The PDK used here is ASAP7 with modified .lib files: the timing, capacitance and power values were changed, while the .lef, .gds and wire RC files are unchanged. All results below are for the modified .lib, and differ from what the original PDK gives.

[src/rtl/alarm_controller.sv]
// Anti-theft alarm sequencer: tracks ignition/doors, selects and starts the shared
// countdown interval, and drives the siren and the status LED.
module alarm_controller #(
   parameter int unsigned BLINK_DIV = 10,
   parameter int unsigned CW        = 8
) (
   input  logic       clock,
   input  logic       reset,
   input  logic       ignition,
   input  logic       door_driver,
   input  logic       door_pass,
   input  logic       reprogram,
   input  logic       expired,
   output logic [1:0] interval,
   output logic       start_timer,
   output logic       siren_enable,
   output logic       status_indicator,
   output logic [2:0] state_out
);

   localparam int unsigned GW         = 2;
   localparam logic [GW-1:0] GUARD_DONE = GW'(2);
   localparam logic [CW-1:0] BLINK_LAST = CW'(BLINK_DIV - 1);

   localparam logic [1:0] IV_ARM_DELAY  = 2'd0;
   localparam logic [1:0] IV_DRIVER     = 2'd1;
   localparam logic [1:0] IV_PASSENGER  = 2'd2;
   localparam logic [1:0] IV_ALARM_ON   = 2'd3;

   typedef enum logic [2:0] {
      ARMED             = 3'd0,
      TRIGGERED         = 3'd1,
      SOUND_ALARM       = 3'd2,
      ALARM_HOLD        = 3'd3,
      DISARMED          = 3'd4,
      WAIT_DRIVER_OUT   = 3'd5,
      WAIT_DOORS_CLOSED = 3'd6,
      ARM_DELAY         = 3'd7
   } state_e;

   state_e        state_q, state_d;
   logic [GW-1:0] guard_q, guard_d;
   logic [CW-1:0] blink_q, blink_d;
   logic          led_q, led_d;
   logic [1:0]    iv_q, iv_d;
   logic          start_q, start_d;
   logic          siren_q, siren_d;
   logic          any_door;
   logic          exp_ok;
   logic          changed;

   // State and registered outputs
   always_ff @(posedge clock or negedge reset) begin
      if (!reset) begin
         state_q <= ARMED;
         guard_q <= '0;
         blink_q <= '0;
         led_q   <= 1'b0;
         iv_q    <= IV_ARM_DELAY;
         start_q <= 1'b0;
         siren_q <= 1'b0;
      end else begin
         state_q <= state_d;
         guard_q <= guard_d;
         blink_q <= blink_d;
         led_q   <= led_d;
         iv_q    <= iv_d;
         start_q <= start_d;
         siren_q <= siren_d;
      end
   end

   // Next state, start pulse and next registered outputs
   always_comb begin
      state_d  = state_q;
      iv_d     = iv_q;
      start_d  = 1'b0;
      siren_d  = 1'b0;
      led_d    = 1'b0;
      blink_d  = '0;
      guard_d  = guard_q;
      changed  = 1'b0;
      any_door = door_driver | door_pass;
      // expired is stale during the start and load cycles of a timed state
      exp_ok   = expired && (guard_q == GUARD_DONE);

      if (reprogram) begin
         state_d = ARMED;
      end else begin
         unique case (state_q)
            ARMED: begin
               if (ignition) begin
                  state_d = DISARMED;
               end else if (door_driver) begin
                  state_d = TRIGGERED;
                  iv_d    = IV_DRIVER;
                  start_d = 1'b1;
               end else if (door_pass) begin
                  state_d = TRIGGERED;
                  iv_d    = IV_PASSENGER;
                  start_d = 1'b1;
               end
            end
            TRIGGERED: begin
               if (ignition)    state_d = DISARMED;
               else if (exp_ok) state_d = SOUND_ALARM;
            end
            SOUND_ALARM: begin
               if (ignition) begin
                  state_d = DISARMED;
               end else if (!any_door) begin
                  state_d = ALARM_HOLD;
                  iv_d    = IV_ALARM_ON;
                  start_d = 1'b1;
               end
            end
            ALARM_HOLD: begin
               if (ignition)      state_d = DISARMED;
               else if (any_door) state_d = SOUND_ALARM;
               else if (exp_ok)   state_d = ARMED;
            end
            DISARMED: begin
               if (!ignition) state_d = WAIT_DRIVER_OUT;
            end
            WAIT_DRIVER_OUT: begin
               if (ignition)         state_d = DISARMED;
               else if (door_driver) state_d = WAIT_DOORS_CLOSED;
            end
            WAIT_DOORS_CLOSED: begin
               if (ignition) begin
                  state_d = DISARMED;
               end else if (!any_door) begin
                  state_d = ARM_DELAY;
                  iv_d    = IV_ARM_DELAY;
                  start_d = 1'b1;
               end
            end
            ARM_DELAY: begin
               if (ignition)      state_d = DISARMED;
               else if (any_door) state_d = WAIT_DOORS_CLOSED;
               else if (exp_ok)   state_d = ARMED;
            end
            default: state_d = ARMED;
         endcase
      end

      // A reprogram counts as a fresh entry even when already ARMED
      changed = reprogram || (state_d != state_q);

      if (changed)                    guard_d = '0;
      else if (guard_q != GUARD_DONE) guard_d = guard_q + GW'(1);

      siren_d = (state_d == SOUND_ALARM) || (state_d == ALARM_HOLD);

      unique case (state_d)
         ARMED: begin
            if (changed) begin
               blink_d = '0;
               led_d   = 1'b0;
            end else if (blink_q == BLINK_LAST) begin
               blink_d = '0;
               led_d   = ~led_q;
            end else begin
               blink_d = blink_q + CW'(1);
               led_d   = led_q;
            end
         end
         TRIGGERED, SOUND_ALARM, ALARM_HOLD: led_d = 1'b1;
         default:                            led_d = 1'b0;
      endcase
   end

   assign interval         = iv_q;
   assign start_timer      = start_q;
   assign siren_enable     = siren_q;
   assign status_indicator = led_q;
   assign state_out        = state_q;

endmodule

[config.mk]
export PLATFORM = asap7
export DESIGN_NAME = alarm_controller
export DESIGN_NICKNAME = d
export VERILOG_FILES = /design/src/rtl/alarm_controller.sv
export SDC_FILE = /design/constraint.sdc
export NUM_CORES = 1
export LEC_CHECK = 0
export ABC_AREA = 1
export BUFFER_PORTS_ARGS = -buffer_cell BUFx2_ASAP7_75t_R
export CAP_MARGIN = 20
export CORE_AREA = 1 1 7.3 7.5
export CORNER = TC
export DETAILED_ROUTE_END_ITERATION = 12
export DIE_AREA = 0 0 8.3 8.5
export PLACE_DENSITY = 0.82
export SYNTH_ARGS = -nofsm -noshare
export SYNTH_HDL_FRONTEND = slang
export SYNTH_SLANG_ARGS = --single-unit
export TC_NLDM_LIB_FILES = /design/modified/asap7sc7p5t_AO_RVT_TT_nldm_211120.lib /design/modified/asap7sc7p5t_INVBUF_RVT_TT_nldm_220122.lib /design/modified/asap7sc7p5t_OA_RVT_TT_nldm_211120.lib /design/modified/asap7sc7p5t_SIMPLE_RVT_TT_nldm_211120.lib /design/modified/asap7sc7p5t_SEQ_RVT_TT_nldm_220123.lib
[constraint.sdc]
# times in ps, capacitances in fF
create_clock -name clock -period 1010 [get_ports clock]
set_clock_uncertainty 10 [all_clocks]
set_input_delay 151.5 -clock clock [delete_from_list [all_inputs] [get_ports clock]]
set_output_delay 151.5 -clock clock [all_outputs]
set_load 1 [all_outputs]
[asap7_excerpts/config.mk]
# From asap7/config.mk (excerpt)
# The design's config.mk overrides what is set with ?=.
export DONT_USE_CELLS          = *x1p*_ASAP7* *xp*_ASAP7*
export DONT_USE_CELLS          += SDF* ICG*
export IO_PLACER_H             ?= M4
export IO_PLACER_V             ?= M5
export PLACE_DENSITY ?= 0.60
export MIN_ROUTING_LAYER       ?= M2
export MIN_CLK_ROUTING_LAYER   ?= M4
export MAX_ROUTING_LAYER       ?= M7
[asap7_excerpts/tech.lef]
# From asap7/lef/asap7_tech_1x_201209.lef (excerpt)
LAYER M1
  TYPE ROUTING ;
  DIRECTION VERTICAL ;
  PITCH 0.036 ;
  WIDTH 0.018 ;
END M1
LAYER M2
  TYPE ROUTING ;
  DIRECTION HORIZONTAL ;
  WIDTH 0.018 ;
  PITCH 0.045 0.036 ;
END M2
LAYER M3
  TYPE ROUTING ;
  DIRECTION VERTICAL ;
  PITCH 0.036 ;
  WIDTH 0.018 ;
END M3
LAYER M4
  TYPE ROUTING ;
  DIRECTION HORIZONTAL ;
  PITCH 0.048 ;
  WIDTH 0.024 ;
END M4
LAYER M5
  TYPE ROUTING ;
  DIRECTION VERTICAL ;
  PITCH 0.048 ;
  WIDTH 0.024 ;
END M5
LAYER M6
  TYPE ROUTING ;
  DIRECTION HORIZONTAL ;
  PITCH 0.064 ;
  WIDTH 0.032 ;
END M6
LAYER M7
  TYPE ROUTING ;
  DIRECTION VERTICAL ;
  PITCH 0.064 ;
  WIDTH 0.032 ;
  TYPE ROUTING ;
  DIRECTION VERTICAL ;
END M7
# From asap7/lef/asap7sc7p5t_28_R_1x_220121a.lef (excerpt)
SITE asap7sc7p5t
  CLASS CORE ;
  SIZE 0.054 BY 0.270 ;
END asap7sc7p5t
[asap7_excerpts/setRC.tcl]
# From asap7/setRC.tcl (excerpt)
# Resistance in kohm and capacitance in fF, per um of wire. Final timing uses extracted values instead.
set_layer_rc -layer M2 -resistance 4.62311E-02 -capacitance 1.84542E-01
set_layer_rc -layer M3 -resistance 3.63251E-02 -capacitance 1.53955E-01
set_layer_rc -layer M4 -resistance 2.03083E-02 -capacitance 1.89434E-01
set_layer_rc -layer M5 -resistance 1.93005E-02 -capacitance 1.71593E-01
set_layer_rc -layer M6 -resistance 1.18619E-02 -capacitance 1.76146E-01
set_layer_rc -layer M7 -resistance 1.25311E-02 -capacitance 1.47030E-01
set_wire_rc -signal -resistance 3.23151E-02 -capacitance 1.73323E-01
set_wire_rc -clock -resistance 5.13971E-02 -capacitance 1.44549E-01
[asap7_excerpts/modified/cells.lib]
/* modified .lib (not the original values) */
/* Excerpt of the modified library that the flow read. It holds, for a selection of cell families,
   the type with the most instances after synthesis of the first run. Some cells of the worst setup
   path after layout of the first run are included. Some of that path's arcs have their delay table,
   with only the index points near the path's slews and loads. Of an arc's conditions, only those
   that set its delay on the path are kept. The other tables are samples, cut to their first index
   points. Units and nominal conditions, the same in each file, are given once. Other cells,
   attributes and tables are omitted. */
/* /design/modified/asap7sc7p5t_AO_RVT_TT_nldm_211120.lib (modified) */
library (asap7sc7p5t_AO_RVT_TT_nldm_211120) {
  delay_model : table_lookup;
  capacitive_load_unit (1,ff);
  leakage_power_unit : "1pW";
  time_unit : "1ps";
  voltage_unit : "1V";
  nom_voltage : 0.7;
  lu_table_template (delay_template_7x7_x1) {
    variable_1 : input_net_transition;
    variable_2 : total_output_net_capacitance;
  }
  power_lut_template (power_template_7x7_x1) {
    variable_1 : input_transition_time;
    variable_2 : total_output_net_capacitance;
  }
  cell (AOI21x1_ASAP7_75t_R) {
    area : 0.11664;
    leakage_power () {
      value : 166.316;
    }
    pin (Y) {
      direction : output;
      function : "(!A1 * !B) + (!A2 * !B)";
      max_capacitance : 23.04;
      timing () {
        related_pin : "B";
        timing_sense : negative_unate;
        timing_type : combinational;
        when : "(A1 * !A2)";
        cell_fall (delay_template_7x7_x1) {
          index_1 ("10, 20, 40");
          index_2 ("1.44, 2.88");
          values ( \
            "9.59815, 13.103", \
            "12.5208, 16.2769", \
            "16.6372, 21.7695" \
          );
        }
      }
      internal_power () {
        related_pin : "B";
        when : "(!A1 * !A2)";
        rise_power (power_template_7x7_x1) {
          index_1 ("5, 10, 20");
          index_2 ("0.36, 0.72");
          values ( \
            "0.238438, 0.242148", \
            "0.233037, 0.237652", \
            "0.232791, 0.232734" \
          );
        }
      }
    }
    pin (A1) {
      direction : input;
      capacitance : 0.901141;
    }
    pin (A2) {
      direction : input;
      capacitance : 0.780264;
    }
    pin (B) {
      direction : input;
      capacitance : 0.91884;
    }
  }
}
/* /design/modified/asap7sc7p5t_INVBUF_RVT_TT_nldm_220122.lib (modified) */
library (asap7sc7p5t_INVBUF_RVT_TT_nldm_211120) {
  lu_table_template (delay_template_7x7_x1) {
    variable_1 : input_net_transition;
    variable_2 : total_output_net_capacitance;
  }
  cell (BUFx2_ASAP7_75t_R) {
    area : 0.0729;
    leakage_power () {
      value : 233.288;
    }
    pin (Y) {
      direction : output;
      function : "A";
      max_capacitance : 92.16;
      timing () {
        related_pin : "A";
        timing_sense : positive_unate;
        timing_type : combinational;
        cell_rise (delay_template_7x7_x1) {
          index_1 ("5, 10");
          index_2 ("1.44, 2.88");
          values ( \
            "18.1674, 21.7244", \
            "20.0745, 23.5567" \
          );
        }
      }
    }
    pin (A) {
      direction : input;
      capacitance : 0.395366;
    }
  }
  cell (INVx1_ASAP7_75t_R) {
    area : 0.04374;
    leakage_power () {
      value : 74.1803;
    }
    pin (Y) {
      direction : output;
      function : "!A";
      max_capacitance : 46.08;
      timing () {
        related_pin : "A";
        timing_sense : negative_unate;
        timing_type : combinational;
        cell_rise (delay_template_7x7_x1) {
          index_1 ("40, 80");
          index_2 ("0.72, 1.44, 2.88");
          values ( \
            "22.4366, 29.599, 40.3776", \
            "30.1498, 40.2163, 55.3992" \
          );
        }
      }
    }
    pin (A) {
      direction : input;
      capacitance : 0.545537;
    }
  }
}
/* /design/modified/asap7sc7p5t_OA_RVT_TT_nldm_211120.lib (modified) */
library (asap7sc7p5t_OA_RVT_TT_nldm_211120) {
  lu_table_template (delay_template_7x7_x1) {
    variable_1 : input_net_transition;
    variable_2 : total_output_net_capacitance;
  }
  cell (OAI21x1_ASAP7_75t_R) {
    area : 0.11664;
    leakage_power () {
      value : 316.592;
    }
    pin (Y) {
      direction : output;
      function : "(!A1 * !A2) + (!B)";
      max_capacitance : 46.08;
      timing () {
        related_pin : "A1";
        timing_sense : negative_unate;
        timing_type : combinational;
        cell_rise (delay_template_7x7_x1) {
          index_1 ("5, 10");
          index_2 ("0.72, 1.44");
          values ( \
            "12.8112, 16.3449", \
            "14.6923, 18.2615" \
          );
        }
      }
    }
    pin (A1) {
      direction : input;
      capacitance : 0.823176;
    }
    pin (A2) {
      direction : input;
      capacitance : 0.704848;
    }
    pin (B) {
      direction : input;
      capacitance : 0.925511;
    }
  }
}
/* /design/modified/asap7sc7p5t_SIMPLE_RVT_TT_nldm_211120.lib (modified) */
library (asap7sc7p5t_SIMPLE_RVT_TT_nldm_211120) {
  lu_table_template (delay_template_7x7_x1) {
    variable_1 : input_net_transition;
    variable_2 : total_output_net_capacitance;
  }
  power_lut_template (power_template_7x7_x1) {
    variable_1 : input_transition_time;
    variable_2 : total_output_net_capacitance;
  }
  cell (AND4x1_ASAP7_75t_R) {
    area : 0.10206;
    leakage_power () {
      value : 199.917;
    }
    pin (Y) {
      direction : output;
      function : "(A * B * C * D)";
      max_capacitance : 46.08;
      timing () {
        related_pin : "A";
        timing_sense : positive_unate;
        timing_type : combinational;
        cell_rise (delay_template_7x7_x1) {
          index_1 ("5, 10");
          index_2 ("0.72, 1.44");
          values ( \
            "38.5677, 44.6085", \
            "40.2207, 46.3132" \
          );
        }
      }
    }
    pin (A) {
      direction : input;
      capacitance : 0.558943;
    }
    pin (B) {
      direction : input;
      capacitance : 0.51937;
    }
    pin (C) {
      direction : input;
      capacitance : 0.516346;
    }
    pin (D) {
      direction : input;
      capacitance : 0.533712;
    }
  }
  cell (NAND2x1_ASAP7_75t_R) {
    area : 0.08748;
    leakage_power () {
      value : 147.802;
    }
    pin (Y) {
      direction : output;
      function : "(!A) + (!B)";
      max_capacitance : 46.08;
      timing () {
        related_pin : "B";
        timing_sense : negative_unate;
        timing_type : combinational;
        cell_rise (delay_template_7x7_x1) {
          index_1 ("5, 10, 20");
          index_2 ("1.44, 2.88");
          values ( \
            "10.6788, 16.13", \
            "12.2468, 17.7093", \
            "15.6053, 21.0659" \
          );
        }
      }
      internal_power () {
        related_pin : "B";
        rise_power (power_template_7x7_x1) {
          index_1 ("5, 10, 20");
          index_2 ("0.72, 1.44, 2.88");
          values ( \
            "0.24043, 0.249994, 0.25774", \
            "0.230971, 0.238464, 0.247132", \
            "0.221614, 0.227316, 0.235952" \
          );
        }
      }
    }
    pin (A) {
      direction : input;
      capacitance : 0.70303;
    }
    pin (B) {
      direction : input;
      capacitance : 0.703135;
    }
  }
  cell (NAND2x2_ASAP7_75t_R) {
    area : 0.1458;
    pin (Y) {
      direction : output;
      function : "(!A) + (!B)";
      max_capacitance : 92.16;
      timing () {
        related_pin : "A";
        timing_sense : negative_unate;
        timing_type : combinational;
        cell_rise (delay_template_7x7_x1) {
          index_1 ("20, 40, 80");
          index_2 ("11.52, 23.04");
          values ( \
            "33.5242, 54.8632", \
            "40.6585, 61.7177", \
            "54.2351, 76.0062" \
          );
        }
      }
    }
    pin (A) {
      direction : input;
      capacitance : 1.36466;
    }
    pin (B) {
      direction : input;
      capacitance : 1.44806;
    }
  }
  cell (NOR2x1_ASAP7_75t_R) {
    area : 0.08748;
    leakage_power () {
      value : 160.022;
    }
    pin (Y) {
      direction : output;
      function : "(!A * !B)";
      max_capacitance : 46.08;
      timing () {
        related_pin : "B";
        timing_sense : negative_unate;
        timing_type : combinational;
        cell_fall (delay_template_7x7_x1) {
          index_1 ("160, 320");
          index_2 ("1.44, 2.88");
          values ( \
            "40.4276, 54.8584", \
            "54.6178, 73.8749" \
          );
        }
      }
    }
    pin (A) {
      direction : input;
      capacitance : 0.86117;
    }
    pin (B) {
      direction : input;
      capacitance : 0.874775;
    }
  }
  cell (OR2x2_ASAP7_75t_R) {
    area : 0.08748;
    pin (Y) {
      direction : output;
      function : "(A) + (B)";
      max_capacitance : 92.16;
      timing () {
        related_pin : "B";
        timing_sense : positive_unate;
        timing_type : combinational;
        cell_fall (delay_template_7x7_x1) {
          index_1 ("5, 10, 20");
          index_2 ("1.44, 2.88");
          values ( \
            "27.743, 31.9397", \
            "29.4004, 33.5774", \
            "33.3325, 37.5102" \
          );
        }
      }
    }
    pin (A) {
      direction : input;
      capacitance : 0.456045;
    }
    pin (B) {
      direction : input;
      capacitance : 0.468688;
    }
  }
  cell (OR4x1_ASAP7_75t_R) {
    area : 0.10206;
    leakage_power () {
      value : 107.481;
    }
    pin (Y) {
      direction : output;
      function : "(A) + (B) + (C) + (D)";
      max_capacitance : 46.08;
    }
    pin (A) {
      direction : input;
      capacitance : 0.536558;
    }
    pin (B) {
      direction : input;
      capacitance : 0.496669;
    }
    pin (C) {
      direction : input;
      capacitance : 0.492999;
    }
    pin (D) {
      direction : input;
      capacitance : 0.510509;
    }
  }
  cell (TIEHIx1_ASAP7_75t_R) {
    area : 0.04374;
    leakage_power () {
      value : 1.96411;
    }
    pin (H) {
      direction : output;
      function : "1";
    }
  }
  cell (XNOR2x2_ASAP7_75t_R) {
    area : 0.16038;
    leakage_power () {
      value : 399.748;
    }
    pin (Y) {
      direction : output;
      function : "(A * B) + (!A * !B)";
      max_capacitance : 92.16;
      timing () {
        related_pin : "A";
        timing_sense : positive_unate;
        timing_type : combinational;
        when : "B";
        cell_rise (delay_template_7x7_x1) {
          index_1 ("5, 10, 20");
          index_2 ("1.44, 2.88, 5.76");
          values ( \
            "34.8568, 40.7394, 50.8416", \
            "36.6946, 42.5765, 52.6807", \
            "40.2731, 46.1354, 56.2021" \
          );
        }
      }
    }
    pin (A) {
      direction : input;
      capacitance : 0.719765;
    }
    pin (B) {
      direction : input;
      capacitance : 0.695858;
    }
  }
}
/* /design/modified/asap7sc7p5t_SEQ_RVT_TT_nldm_220123.lib (modified) */
library (asap7sc7p5t_SEQ_RVT_TT_nldm_220123) {
  lu_table_template (delay_template_7x7) {
    variable_1 : input_net_transition;
    variable_2 : total_output_net_capacitance;
  }
  power_lut_template (passive_power_template_7x1) {
    variable_1 : input_transition_time;
  }
  cell (DFFASRHQNx1_ASAP7_75t_R) {
    area : 0.37908;
    leakage_power () {
      value : 490.543;
    }
    pin (QN) {
      direction : output;
      function : "IQN";
      max_capacitance : 46.08;
      timing () {
        related_pin : "CLK";
        timing_sense : non_unate;
        timing_type : rising_edge;
        cell_rise (delay_template_7x7) {
          index_1 ("10, 20, 40");
          index_2 ("2.88, 5.76, 11.52, 23.04");
          values ( \
            "103.432, 125.3, 162.931, 234.236", \
            "108.646, 130.505, 168.169, 239.232", \
            "117.285, 139.151, 176.778, 248.084" \
          );
        }
      }
    }
    pin (CLK) {
      direction : input;
      capacitance : 0.444383;
      internal_power () {
        when : "(!D * !RESETN * !SETN * !QN)";
        rise_power (passive_power_template_7x1) {
          index_1 ("5, 10, 20");
          values ( \
            "0.283035, 0.279954, 0.274782" \
          );
        }
      }
    }
    pin (D) {
      direction : input;
      capacitance : 0.539212;
    }
    pin (RESETN) {
      direction : input;
      capacitance : 0.710198;
    }
    pin (SETN) {
      direction : input;
      capacitance : 1.03627;
    }
    ff (IQN,IQNN) {
      clear : "!SETN";
      clocked_on : "CLK";
      next_state : "!D";
      preset : "!RESETN";
    }
  }
}
# results with the modified .lib
-- Yosys cells after proc, flatten, opt, wreduce, memory -nomap -nowiden
Index checks and enable logic that the tools add are counted.
- register bits after elaboration: 18
- input bits: 7
- output and inout port bits: 8
- word-level logic and storage cells: 85
- add/subtract/negate cells: 2
- eq/ne operators: 21
- multiplexer cells: 42
- bitwise gates (word level): 3
- reduce and logical (&&, ||, !) cells: 10
- operators with widths (operator ; count):
    3-bit two-way mux ; 18
    8-bit two-way mux ; 3
    3-bit one-hot mux with 8 select lines ; 1
    2-bit two-way mux ; 9
    3-bit by 2-bit == test with 1-bit output, second input constant ; 4
    3-bit == test, second input constant ; 4
    2-bit != test, second input constant ; 6
    8-bit by 1-bit adder with 8-bit output, second input constant ; 1
    8-bit by 4-bit == test with 1-bit output, second input constant ; 1
    1-bit two-way mux ; 8
    8-bit AND reduction ; 1
    3-bit by 1-bit == test with 1-bit output, second input constant ; 2
    3-bit logical NOT ; 2
    3-bit != test, second input constant ; 2
    2-bit one-hot mux with 3 select lines ; 1
    1-bit one-hot mux with 2 select lines ; 2
    3-bit != test ; 1
    3-bit nonzero test ; 1
    3-bit OR reduction ; 1
    2-bit by 1-bit adder with 2-bit output, second input constant ; 1
    2-bit == test, second input constant ; 1
    1-bit logical OR ; 2
    1-bit inverter ; 2
    2-bit nonzero test ; 1
    3 further kinds ; 3

-- Depth between registers and ports, before layout
Gate-level depths: netlist of the first run.
- word-level depth: 11
- mapped depth: 15
- depth with buffers taken out: 14

-- Least setup slack after synthesis of the first run
No wires, ideal clock.
- path type: input -> register
- start: input port ignition
- end: register led_q (netlist: status_indicator)
- library setup time: 29.6 ps
- arrival: 366.8 ps
- data required time: 970.4 ps
- slack: 603.5 ps
- stages: 13
- buffers on the path: 1
- cells stage by stage: BUFx3 NOR3x1 NAND2x1 AOI21x1 INVx2 AOI21x1 NAND2x1 NAND2x1 NAND2x2 INVx4 NAND2x2 NAND2x2 NAND2x2
- cells in the longest elaborated chain, start to end: 7
- elaborated cells between the ends (all ways): 20
- classes of those cells: eq/ne (5); mux (12); reduce/logical (3)
- ends and longest elaborated chain (element ; line ; text):
    from (decl) ; 9 ; input logic ignition,
    3-bit two-way mux, or another cell as far along ; 139 ; if (ignition) state_d = DISARMED;
    3-bit one-hot mux with 8 select lines (*) ; 90 ; unique case (state_q)
    3-bit two-way mux (*) ; 87 ; if (reprogram) begin
    named net state_d[0] ; 41 ; state_e state_q, state_d;
    3-bit != test ; 148 ; changed = reprogram || (state_d != state_q);
    1-bit logical OR ; 148 ;
    1-bit two-way mux ; 157 ; if (changed) begin
    1-bit one-hot mux with 2 select lines ; 155 ; unique case (state_d)
    to (signal assigned) ; 66 ; led_q <= led_d;
    to (decl) ; 44 ; logic led_q, led_d;
Mark *: on every way through the listed nets, which the timed path passes. The rest lies on a longest branch.
A chain may end at the register's enable or synchronous reset.

-- Worst setup path after layout of the first run
- start: register state_q[1] (netlist: state_out[1])
- end: register led_q (netlist: status_indicator)
- cells in the longest elaborated chain, start to end: 9
- elaborated cells between the ends (all ways): 37
- classes of those cells: eq/ne (12); mux (21); reduce/logical (4)
- ends and longest elaborated chain (element ; line ; text):
    from (decl) ; 41 ;
    from (signal assigned) ; 63 ; state_q <= state_d;
    3-bit two-way mux, on equally long branches ; 120, 141, 98 ;
    3-bit two-way mux, on equally long branches ; 140, 119, 94 ;
    3-bit two-way mux, on equally long branches ; 139, 118, 92 ;
    3-bit one-hot mux with 8 select lines ; 90 ;
    3-bit two-way mux ; 87 ;
    3-bit != test ; 148 ;
    1-bit logical OR ; 148 ;
    1-bit two-way mux ; 157 ;
    1-bit one-hot mux with 2 select lines ; 155 ;
Parallel ways exist; a longest one is shown, timed or not.

-- Cells and area after synthesis of the first run, for the excerpt's cell types
- instances and area (cell ; count ; total area (sq um)):
    INVx1 ; 24 ; 1.050
    NAND2x1 ; 23 ; 2.012
    DFFASRHQNx1 ; 18 ; 6.823
    AOI21x1 ; 13 ; 1.516
    NOR2x1 ; 11 ; 0.962
    NAND2x2 ; 9 ; 1.312
    OAI21x1 ; 6 ; 0.700
    XNOR2x2 ; 2 ; 0.321
    AND4x1 ; 2 ; 0.204
    OR4x1 ; 2 ; 0.204
    BUFx2 ; 2 ; 0.146
    OR2x2 ; 1 ; 0.087
    TIEHIx1 ; 1 ; 0.044
    other types (17) ; 39 ; 4.884
    all cells ; 153 ; 20.266

-- Worst setup path after layout of the first run, arc by arc
Loads are pin plus wire capacitance. Wire resistance can move a delay away from a plain table lookup.
- path type: register -> register
- clock arrival at the launching flip-flop: 45.0 ps
- arc by arc (cell ; arc ; edge in and out ; wire delay to the input (ps) ; slew at the input (ps) ; output load (fF) ; arc delay (ps)):
    DFFASRHQNx1 ; CLK -> QN ; rise -> rise ; 0.0 ; 28.9 ; 10.37 ; 163.4
    NOR2x1 ; B -> Y ; rise -> fall ; 2.1 ; 165.5 ; 2.53 ; 51.9
    INVx1 ; A -> Y ; fall -> rise ; 0.2 ; 58.9 ; 0.84 ; 27.5
    NOR2x1 ; A -> Y ; rise -> fall ; 0.0 ; 30.9 ; 0.80 ; 19.1
    NAND2x1 ; B -> Y ; fall -> rise ; 0.1 ; 18.2 ; 1.70 ; 15.9
    NAND2x1 ; B -> Y ; rise -> fall ; 0.1 ; 27.1 ; 1.66 ; 14.1
    OR2x2 ; B -> Y ; fall -> fall ; 0.2 ; 16.7 ; 2.58 ; 35.3
    NAND2x1 ; A -> Y ; fall -> rise ; 0.3 ; 18.7 ; 2.02 ; 19.1
    AOI21x1 ; B -> Y ; rise -> fall ; 0.1 ; 23.9 ; 2.53 ; 16.3
    NAND2x2 ; A -> Y ; fall -> rise ; 0.1 ; 23.0 ; 12.86 ; 36.4
    NAND2x2 ; A -> Y ; rise -> fall ; 0.5 ; 62.0 ; 1.63 ; 14.1
    NAND2x2 ; B -> Y ; fall -> rise ; 0.2 ; 14.0 ; 0.94 ; 9.7
- arrival: 471.7 ps
- data required time: 1024.5 ps
- slack: 552.8 ps

# results with the modified .lib
==> results of run 1 <==
cell type report:
| type | count | area [µm²] |
|---|---|---|
| Fill cell | 204 | 16.0 |
| Inverter | 33 | 1.82 |
| Timing Repair Buffer | 14 | 1.02 |
| Multi-Input combinational cell | 96 | 10.9 |
| Sequential cell | 18 | 6.82 |
| Clock buffer | 3 | 0.219 |
| Tie cell | 18 | 0.787 |
| Tap cell | 46 | 1.34 |
layer usage:
metal | part of all wire | vias up | global-route usage
M7 | 0 | - | 0
M6 | 0 | 0 | 0
M5 | 0.026 | 0 | 0.0147
M4 | 0.064 | 10 | 0.0197
M3 | 0.54 | 54 | 0.128
M2 | 0.37 | 710 | 0.131
M1 | - | 505 | -
power breakdown:
| part | total (W) | internal (W) | switching [W] |
|---|---|---|---|
| Sequential | 0.0000168 | 0.0000156 | 0.00000117 |
| Clock | 0.00000856 | 0.00000288 | 0.00000568 |
| Combinational | 0.0000118 | 0.00000465 | 0.00000709 |
| Total | 0.0000371 | 0.0000231 | 0.0000139 |
through the flow:
step | area [µm²] | util
CTS | 22.9 | 0.590
global route | 22.9 | 0.590
floorplan | 21.0 | -
global placement | 22.7 | 0.584
finish | 22.9 | 0.590
detailed placement | 22.7 | 0.584
layout by cell type, fill, tap and decap left out, types with 4 or more instances in the layout:
master | synthesis | layout
INVx1_ASAP7_75t_R | 24 | 24
NAND2x1_ASAP7_75t_R | 23 | 23
DFFASRHQNx1_ASAP7_75t_R | 18 | 18
TIEHIx1_ASAP7_75t_R | 1 | 18
BUFx2_ASAP7_75t_R | 2 | 17
AOI21x1_ASAP7_75t_R | 13 | 13
NOR2x1_ASAP7_75t_R | 11 | 11
NAND2x2_ASAP7_75t_R | 9 | 9
NAND3x1_ASAP7_75t_R | 7 | 7
NOR2x2_ASAP7_75t_R | 6 | 6
OAI21x1_ASAP7_75t_R | 6 | 6
INVx2_ASAP7_75t_R | 4 | 4
AO21x1_ASAP7_75t_R | 4 | 4
cells in the mapped netlist (all sizes together) (2+ instances only):
cell / n
AND4: 2
OAI21: 6
NAND3: 7
NOR3: 3
AOI21: 13
XNOR2: 2
INV: 33
BUF: 5
OR4: 2
AO21: 4
DFFASRHQN: 18
NOR2: 17
NAND2: 32
OA21: 2
XOR2: 2
sequential cells by signal (all words and copies together), names as in the netlist:
register / flops
start_timer: 1
siren_enable: 1
blink_q: 8
guard_q: 2
status_indicator: 1
state_out: 3
interval: 2
worst max-delay path, stage by stage (launching register included):
cell and delay [ps]:
DFFASRHQNx1_ASAP7_75t_R 163, NOR2x1_ASAP7_75t_R 52, INVx1_ASAP7_75t_R 28, NOR2x1_ASAP7_75t_R 19
NAND2x1_ASAP7_75t_R 16, NAND2x1_ASAP7_75t_R 14, OR2x2_ASAP7_75t_R 35, NAND2x1_ASAP7_75t_R 19
AOI21x1_ASAP7_75t_R 16, NAND2x2_ASAP7_75t_R 36, NAND2x2_ASAP7_75t_R 14, NAND2x2_ASAP7_75t_R 10
logic make-up (layout without fill, tap and decap cells):
| kind of cell | count (synthesis) | after routing | share of synthesized area |
|---|---|---|---|
| compound gates | 25 | 25 | 0.137 |
| flops | 18 | 18 | 0.337 |
| xor+xnor | 4 | 4 | 0.0317 |
| other cells | 1 | 18 | 0.00216 |
| simple gates | 67 | 67 | 0.371 |
| buf+inv | 38 | 50 | 0.122 |
how the worst max path moves through the flow:
stage,end,cells after the start
CTS,status_indicator,11
detailed placement,status_indicator,11
finish,status_indicator,11
global route,status_indicator,11
global placement,status_indicator,11
floorplan,status_indicator,13
==> impl_metrics.json, run 1 <==
{
  "drc_errors": 0,
  "hold_violations": 0,
  "worstHoldPathType": "in2async",
  "dpl.hpwl_um": 265,
  "placement.io_buffers": 14,
  "yosys.area.top_type_share": 0.337,
  "routed-wl-m4_um": 20,
  "gpl.final_weighted_congestion": 0.514,
  "numClockSinks": 18,
  "dr.first_iter.drc_count": 30,
  "route.layer.m2.wl_um": 116,
  "cts-htree-levels": 1,
  "tns_ps": 0,
  "status": "finished clean",
  "total_power_w": 0.0000371,
  "finish.cell_count_without_fillers": 228,
  "post-place-ws_ps": 556,
  "synth_area_per_cell_um2": 0.132,
  "post_cts.repair.setup_buffers": 0,
  "rsz0062_at_grt": "false",
  "max_clock_freq_ghz": 2.19,
  "chipHeight_um": 8.50,
  "final_layout_size_suffix_gt1_frac": 0.269,
  "yosys_top_cell_by_area": "DFFASRHQNx1_ASAP7_75t_R",
  "pin_count_of_the_biggest_net_entering_global_routing": 19,
  "wl_cell_um": 1.37,
  "setup.worst_path.start_class": "register",
  "async_flop_share": 1.00,
  "core_region_area_um2": 38.9,
  "timing.final.crit_period_ps": 457,
  "finalSetupViolations": 0,
  "ctsHoldBuffers": 0,
  "slew_violations": 0,
  "crit_path_end_kind": "register",
  "final_antenna_net_count": 0,
  "crit_path_max_fanout": 8,
  "root_cell_of_the_clock_tree": "BUFx2_ASAP7_75t_R",
  "clk-insertion-delay-late_ps": 46,
  "yosys.cell_types.count": 30,
  "first_global_vias": 1214,
  "tritoncts_buffer_count": 3,
  "final_net_count": 191,
  "max-slew-margin-rel": 0.483,
  "synth_seq_cells": 18,
  "synth_seq_area_share": 0.337,
  "maximum_buffer_depth_of_the_clock_tree": 2,
  "setup_slack_ps": 553,
  "total_i_o_pin_count": 15,
  "die_area_um2": 70.6,
  "timing.max_cap.violations": 0,
  "placed_cells": 225,
  "global_route.overflow_total": 0,
  "worstPathRequired_ps": 1025,
  "rows": 23,
  "worst-r2r-cell-count": 11,
  "ff2ff_setup_slack_ps": 553,
  "grt_pass1_wl_um": 532,
  "tightestPinTransition_ps": 166,
  "fin_hold_ws_ps": 78.0,
  "route.detailed.vias_per_inst": 5.61,
  "final_min_period_over_clock_period": 0.453,
  "synth.top_cells.by_area": "DFFASRHQNx1_ASAP7_75t_R, NAND2x1_ASAP7_75t_R, AOI21x1_ASAP7_75t_R",
  "initial_core_util": 0.521,
  "syn_to_final_growth_pct": 13.2,
  "synth_ff_type": "DFFASRHQNx1_ASAP7_75t_R",
  "cts_tree": "done",
  "synthesis.area_um2": 20.3,
  "synth.yosys.warnings": 1,
  "power.density_mw_per_mm2": 1620,
  "wirelength_um": 312,
  "timing.rr.end": "status_indicator",
  "number_of_instances_in_the_synthesized_netlist": 153,
  "drt-pass1-iter-count": 2,
  "antenna-diode-count": 0,
  "power.ir.vdd_worst_mv": 0.620,
  "critical_path_class": "reg2reg",
  "route.m3.wl_um": 167,
  "die_width_um": 8.30,
  "cts-resized-gates": 0,
  "total_leakage_power_nw": 25.6,
  "worst_setup_hold_path_clk_slew_ps": 30,
  "worstSetupStartpoint": "state_out[1]",
  "worstReg2RegStart": "state_out[1]",
  "total_via_count_in_the_routed_design": 1279,
  "worst_ep_arrival_time_ps": 472,
  "grt_use_total": 0.0605
}
Power figures use the tool's default switching activity.
==> inputs of run 2 (changes only) <==
clock period = 453 ps   (was 1010 ps; I/O delays follow)
# results with the modified .lib
==> run 2 against run 1 <==
  * First-iteration DRC count fell by 17%
  * Highest routed layer unchanged
  * Non-clock buffer count grew 3
  * Power increased by 140%
  * Setup slack got worse by 510 ps
  * Largest power group unchanged
==> impl_metrics.json, run 2 (synthesis results as in run 1) <==
{
  "placement.io_buffers": 14,
  "post-place-ws_ps": 52.3,
  "pin_count_of_the_biggest_net_entering_global_routing": 19,
  "route.m3.wl_um": 170,
  "tritoncts_buffer_count": 3,
  "first_global_vias": 1225,
  "global_route.overflow_total": 0,
  "power.internal_w": 0.0000571,
  "setup.worst_path.start_class": "register",
  "dr.first_iter.drc_count": 25,
  "critical_path_class": "reg2reg",
  "number_of_flip_flops_under_the_largest_register_name": 8,
  "worstHoldPathType": "in2async",
  "crit_path_end_kind": "register",
  "clk-insertion-delay-late_ps": 46,
  "dpl.hpwl_um": 273,
  "route.detailed.vias_per_inst": 5.50,
  "share_seq_of_total_power": 0.411,
  "worstSetupStartpoint": "state_out[2]",
  "p_sw_frac": 0.359,
  "tns_ps": 0,
  "gpl.final_weighted_congestion": 0.522,
  "maximum_buffer_depth_of_the_clock_tree": 2,
  "layout.filler_cells": 198,
  "antenna-diode-count": 0,
  "power.combinational.fraction": 0.307,
  "routed-wl-m4_um": 23,
  "wl_cell_um": 1.37,
  "power.share.clock": 0.283,
  "rows": 23,
  "total_i_o_pin_count": 15,
  "final_cell_mix": "INVx1_ASAP7_75t_R, NAND2x1_ASAP7_75t_R, DFFASRHQNx1_ASAP7_75t_R, TIEHIx1_ASAP7_75t_R, BUFx2_ASAP7_75t_R",
  "chipHeight_um": 8.50,
  "ff2ff_setup_slack_ps": 46,
  "total_leakage_power_nw": 26.7,
  "cts-htree-levels": 1,
  "route.layer.m2.wl_um": 115,
  "slew_violations": 0,
  "drc_errors": 0,
  "grt_use_total": 0.0623,
  "total_via_count_in_the_routed_design": 1276,
  "layout.cells.most_common": "INVx1_ASAP7_75t_R",
  "timing.final.crit_period_ps": 407,
  "timing.max_cap.violations": 0,
  "ctsHoldBuffers": 1,
  "tightestPinTransition_ps": 92.3,
  "syn_to_final_growth_pct": 15.2,
  "crit_path_max_fanout": 8,
  "worstReg2RegStart": "state_out[2]",
  "die_width_um": 8.30,
  "finalSetupViolations": 0,
  "post_cts.repair.setup_buffers": 0,
  "final_min_period_over_clock_period": 0.899,
  "placed_cells": 227,
  "cts_tree": "done",
  "grt_pass1_wl_um": 546,
  "initial_core_util": 0.521,
  "power.ir.vdd_worst_mv": 1.40,
  "final_antenna_net_count": 0,
  "worstPathRequired_ps": 467,
  "top_layer_used_by_detailed_routing": "M5",
  "drt-pass1-iter-count": 2,
  "wirelength_um": 318,
  "power.density_mw_per_mm2": 3820,
  "root_cell_of_the_clock_tree": "BUFx2_ASAP7_75t_R",
  "max-slew-margin-rel": 0.712,
  "finish.cell_count_without_fillers": 232,
  "final_layout_size_suffix_gt1_frac": 0.285,
  "fin_hold_ws_ps": 9.77,
  "core_region_area_um2": 38.9,
  "setup_slack_ps": 45.8,
  "hold_violations": 0,
  "rsz0062_at_grt": "false",
  "status": "finished clean",
  "max_clock_freq_ghz": 2.46,
  "finalCoreUtilization": 0.600,
  "worst_setup_hold_path_clk_slew_ps": 31,
  "cts-resized-gates": 0,
  "die_area_um2": 70.6,
  "max_flop_register": "blink_q",
  "worst_ep_arrival_time_ps": 421,
  "netSwitchingPower_w": 0.0000321,
  "numClockSinks": 18,
  "final_net_count": 194
}
==> run 2: cell types whose count changed in the layout (fill, tap and decap cells not counted), sizes merged <==
| cell | delta |
|---|---|
| BUF | +4 |
==> run 2: worst max-delay path, cell delays in order (launching register included) <==
cell	delay, ps
DFFASRHQNx1_ASAP7_75t_R	132
INVx5_ASAP7_75t_R	35
NOR2x1_ASAP7_75t_R	24
NAND2x1_ASAP7_75t_R	17
AOI21x1_ASAP7_75t_R	15
INVx2_ASAP7_75t_R	18
AOI21x1_ASAP7_75t_R	16
NAND2x1_ASAP7_75t_R	13
NAND2x1_ASAP7_75t_R	11
NAND2x2_ASAP7_75t_R	19
INVx4_ASAP7_75t_R	16
NAND2x2_ASAP7_75t_R	33
NAND2x2_ASAP7_75t_R	14
NAND2x2_ASAP7_75t_R	9
==> run 2: power by group through the flow <==
stage,sequential (W),clock (W),combinational (W)
3_5_place_dp,0.0000377,0,0.0000272
3_3_place_gp,0.0000376,0,0.0000267
6_report,0.0000367,0.0000252,0.0000274
2_1_floorplan,0.0000375,0,0.0000222
5_1_grt,0.0000368,0.0000269,0.0000289
4_1_cts,0.0000367,0.0000256,0.0000274
==> run 2: worst paths after layout <==
kind | endpoint | depth (start not counted)
worst max-delay path | status_indicator | 13
worst min-delay path | interval[0] | 2
worst max register to register | status_indicator | 13
worst min register to register | blink_q[2] | 2
max in group asynchronous | guard_q[0] | 2
min in group clock | state_out[0] | 2
==> run 2: layout make-up <==
| cell class | instances | area [µm²] | area share |
|---|---|---|---|
| Tie cell | 18 | 0.787 | 0.0337 |
| Multi-Input combinational cell | 96 | 10.9 | 0.468 |
| Sequential cell | 18 | 6.82 | 0.292 |
| Timing Repair Buffer | 17 | 1.27 | 0.0543 |
| Tap cell | 46 | 1.34 | 0.0575 |
| Inverter | 33 | 1.82 | 0.0781 |
| Clock buffer | 4 | 0.365 | 0.0156 |
==> run 2: per-layer routing <==
layer | track usage | up-vias
M7 | 0 | -
M6 | 0 | 0
M5 | 0.0154 | 0
M4 | 0.0238 | 8
M3 | 0.133 | 55
M2 | 0.131 | 701
M1 | - | 512
==> run 2: through the flow <==
stage / total power (W) / cell area [µm²]
finish: 0.0000892 / 23.3
global route: 0.0000927 / 23.3
CTS: 0.0000897 / 23.3
detailed placement: 0.0000650 / 22.9
global placement: 0.0000644 / 22.9
floorplan: 0.0000598 / 21.0
==> inputs of run 3 (changes only) <==
ABC_AREA = default   (was 1)
CORE_AREA = 1 1 6.9 7.1   (was 1 1 7.3 7.5)
DIE_AREA = 0 0 7.9 8.1   (was 0 0 8.3 8.5)
# results with the modified .lib
==> run 3 against run 2 <==
  * Global-route usage is 0.52 points lower
  * Sequential power is 4% lower
  * Cell area is 12% lower
  * Flip-flop and latch count stayed put
  * Count of clock-buffer cells in the layout is 1 lower
  * Largest cell class unchanged
  * Largest power group unchanged
==> impl_metrics.json, run 3 <==
{
  "status": "finished clean",
  "dr.first_iter.drc_count": 9,
  "drt-pass1-iter-count": 3,
  "timing.final.crit_period_ps": 414,
  "route.layer.m2.wl_um": 98,
  "initial_core_util": 0.509,
  "max-slew-margin-rel": 0.732,
  "yosys_top_cell_by_area": "DFFASRHQNx1_ASAP7_75t_R",
  "max_clock_freq_ghz": 2.42,
  "worst_setup_hold_path_clk_slew_ps": 30,
  "syn_to_final_growth_pct": 15.8,
  "placed_cells": 190,
  "drc_errors": 0,
  "routed-wl-m4_um": 24,
  "synth_area_per_cell_um2": 0.153,
  "maximum_buffer_depth_of_the_clock_tree": 2,
  "route.m3.wl_um": 140,
  "total_leakage_power_nw": 26.0,
  "cts_tree": "done",
  "setup.worst_path.start_class": "register",
  "post_synth_most_frequent_cells": "DFFASRHQNx1_ASAP7_75t_R, INVx1_ASAP7_75t_R, AND4x2_ASAP7_75t_R, NAND2x1_ASAP7_75t_R",
  "die_width_um": 7.90,
  "multi_input_area_um2": 8.82,
  "power.density_mw_per_mm2": 3670,
  "finalSetupViolations": 0,
  "fin_hold_ws_ps": 11.0,
  "wirelength_um": 271,
  "worstHoldPathType": "in2async",
  "finish.cell_count_without_fillers": 194,
  "final_min_period_over_clock_period": 0.913,
  "root_cell_of_the_clock_tree": "BUFx2_ASAP7_75t_R",
  "final_antenna_net_count": 0,
  "tightestPinTransition_ps": 85.8,
  "wl_cell_um": 1.40,
  "critical_path_class": "reg2reg",
  "post-place-ws_ps": 35.0,
  "max_flop_register": "blink_q",
  "synth_ff_type": "DFFASRHQNx1_ASAP7_75t_R",
  "worst_ep_arrival_time_ps": 423,
  "rsz0062_at_grt": "false",
  "total_i_o_pin_count": 15,
  "placement.io_buffers": 14,
  "yosys.cell_types.count": 37,
  "number_of_instances_in_the_synthesized_netlist": 115,
  "layout.filler_cells": 195,
  "core_region_area_um2": 34.6,
  "tns_ps": 0,
  "final_layout_size_suffix_gt1_frac": 0.433,
  "power.ir.vdd_worst_mv": 2.69,
  "crit_path_max_fanout": 8,
  "route.detailed.vias_per_inst": 5.93,
  "total_via_count_in_the_routed_design": 1151,
  "synth.yosys.warnings": 1,
  "numClockSinks": 18,
  "tritoncts_buffer_count": 3,
  "cts-htree-levels": 1,
  "clk-insertion-delay-late_ps": 45,
  "number_of_flip_flops_under_the_largest_register_name": 8,
  "final_net_count": 159,
  "setup_slack_ps": 39.2,
  "global_route.overflow_total": 0,
  "grt_use_total": 0.0572,
  "final_cell_mix": "DFFASRHQNx1_ASAP7_75t_R, TIEHIx1_ASAP7_75t_R, BUFx2_ASAP7_75t_R",
  "synth_seq_area_share": 0.387,
  "grt_pass1_wl_um": 470,
  "synth_seq_cells": 18,
  "first_global_vias": 1130,
  "yosys.area.top_type_share": 0.387,
  "worstPathRequired_ps": 462,
  "dpl.hpwl_um": 218,
  "crit_path_end_kind": "register",
  "async_flop_share": 1.00,
  "antenna-diode-count": 0,
  "chipHeight_um": 8.10,
  "hold_violations": 0,
  "timing.max_cap.violations": 0,
  "yosysMostFrequentCell": "DFFASRHQNx1_ASAP7_75t_R",
  "gpl.final_weighted_congestion": 0.513,
  "die_area_um2": 64.0,
  "ff_latch_area_um2": 6.82,
  "rows": 22,
  "slew_violations": 0,
  "pin_count_of_the_biggest_net_entering_global_routing": 19,
  "synthesis.area_um2": 17.6,
  "synth.top_cells.by_area": "DFFASRHQNx1_ASAP7_75t_R, BUFx12f_ASAP7_75t_R, AND4x2_ASAP7_75t_R"
}
## run 3: cell types whose count changed after synthesis, moves of 6 or more
cell	before	now
NOR2x1_ASAP7_75t_R	11	5
AOI21x1_ASAP7_75t_R	13	2
AND4x2_ASAP7_75t_R	0	6
INVx1_ASAP7_75t_R	24	11
NAND2x2_ASAP7_75t_R	9	0
NOR2x2_ASAP7_75t_R	6	0
NAND3x1_ASAP7_75t_R	7	0
NAND2x1_ASAP7_75t_R	23	6
## run 3: power breakdown
| part | total [W] | switching (W) | leakage (nW) | internal, W |
|---|---|---|---|---|
| registers | 0.0000352 | 0.00000124 | 4.58 | 0.0000340 |
| logic | 0.0000208 | 0.0000115 | 21.1 | 0.00000927 |
| clock network | 0.0000190 | 0.0000126 | 0.350 | 0.00000643 |
## run 3: path summary, 6_finish.rpt
kind / slack [ps] / cells past startpoint / from / endpoint
min reg2reg: 70 / 1 / interval[0] / interval[0]
max: 39 / 6 / state_out[1] / guard_q[0]
min in group clock: 17 / 2 / reprogram / state_out[2]
min: 11 / 2 / reset / blink_q[1]
max reg2reg: 39 / 6 / state_out[1] / guard_q[0]
max in group asynchronous: 392 / 2 / reset / state_out[1]
## run 3: area by class of cell
type / count / area share
tap: 44 / 0.0628
multi-input combinational: 75 / 0.432
inverter: 14 / 0.0385
tie: 18 / 0.0385
sequential: 18 / 0.334
timing repair buffer: 22 / 0.0835
clock buffer: 3 / 0.0107
## run 3: cells by family after synthesis
family	count (synthesis)	share of synthesized area
simple gates	45	0.252
compound gates	24	0.193
buf+inv	21	0.111
flops	18	0.387
xor+xnor	6	0.0554
other cells	1	0.00248
## run 3: what timing repair did
action                                 CTS  global route
setup buffers                            0             0
endpoints found under the hold margin   18             0
hold buffers                             1             0
resized for setup                        0             0
setup endpoints to repair                0             0
## run 3: stage by stage
step	power [W]	util	cell area, µm²
final	0.0000750	0.590	20.4
after global placement	0.0000566	0.581	20.1
after global routing	0.0000779	0.590	20.4
after floorplan	0.0000520	-	18.4
after CTS	0.0000753	0.590	20.4
after detailed placement	0.0000569	0.581	20.1
## run 3: metal layers
metal,up-vias,GRT usage,share of wire
M1,452,-,-
M2,626,0.125,0.36
M3,65,0.115,0.52
M4,8,0.0188,0.089
M5,0,0.0204,0.026
M6,0,0,0
M7,-,0,0
## run 3: worst max-delay path, stage by stage, from the launching register on
cell and delay [ps]:
DFFASRHQNx1_ASAP7_75t_R 128, BUFx3_ASAP7_75t_R 45, INVx6_ASAP7_75t_R 19, OA31x2_ASAP7_75t_R 38, OA31x2_ASAP7_75t_R 49, XNOR2x1_ASAP7_75t_R 43, AND4x2_ASAP7_75t_R 55
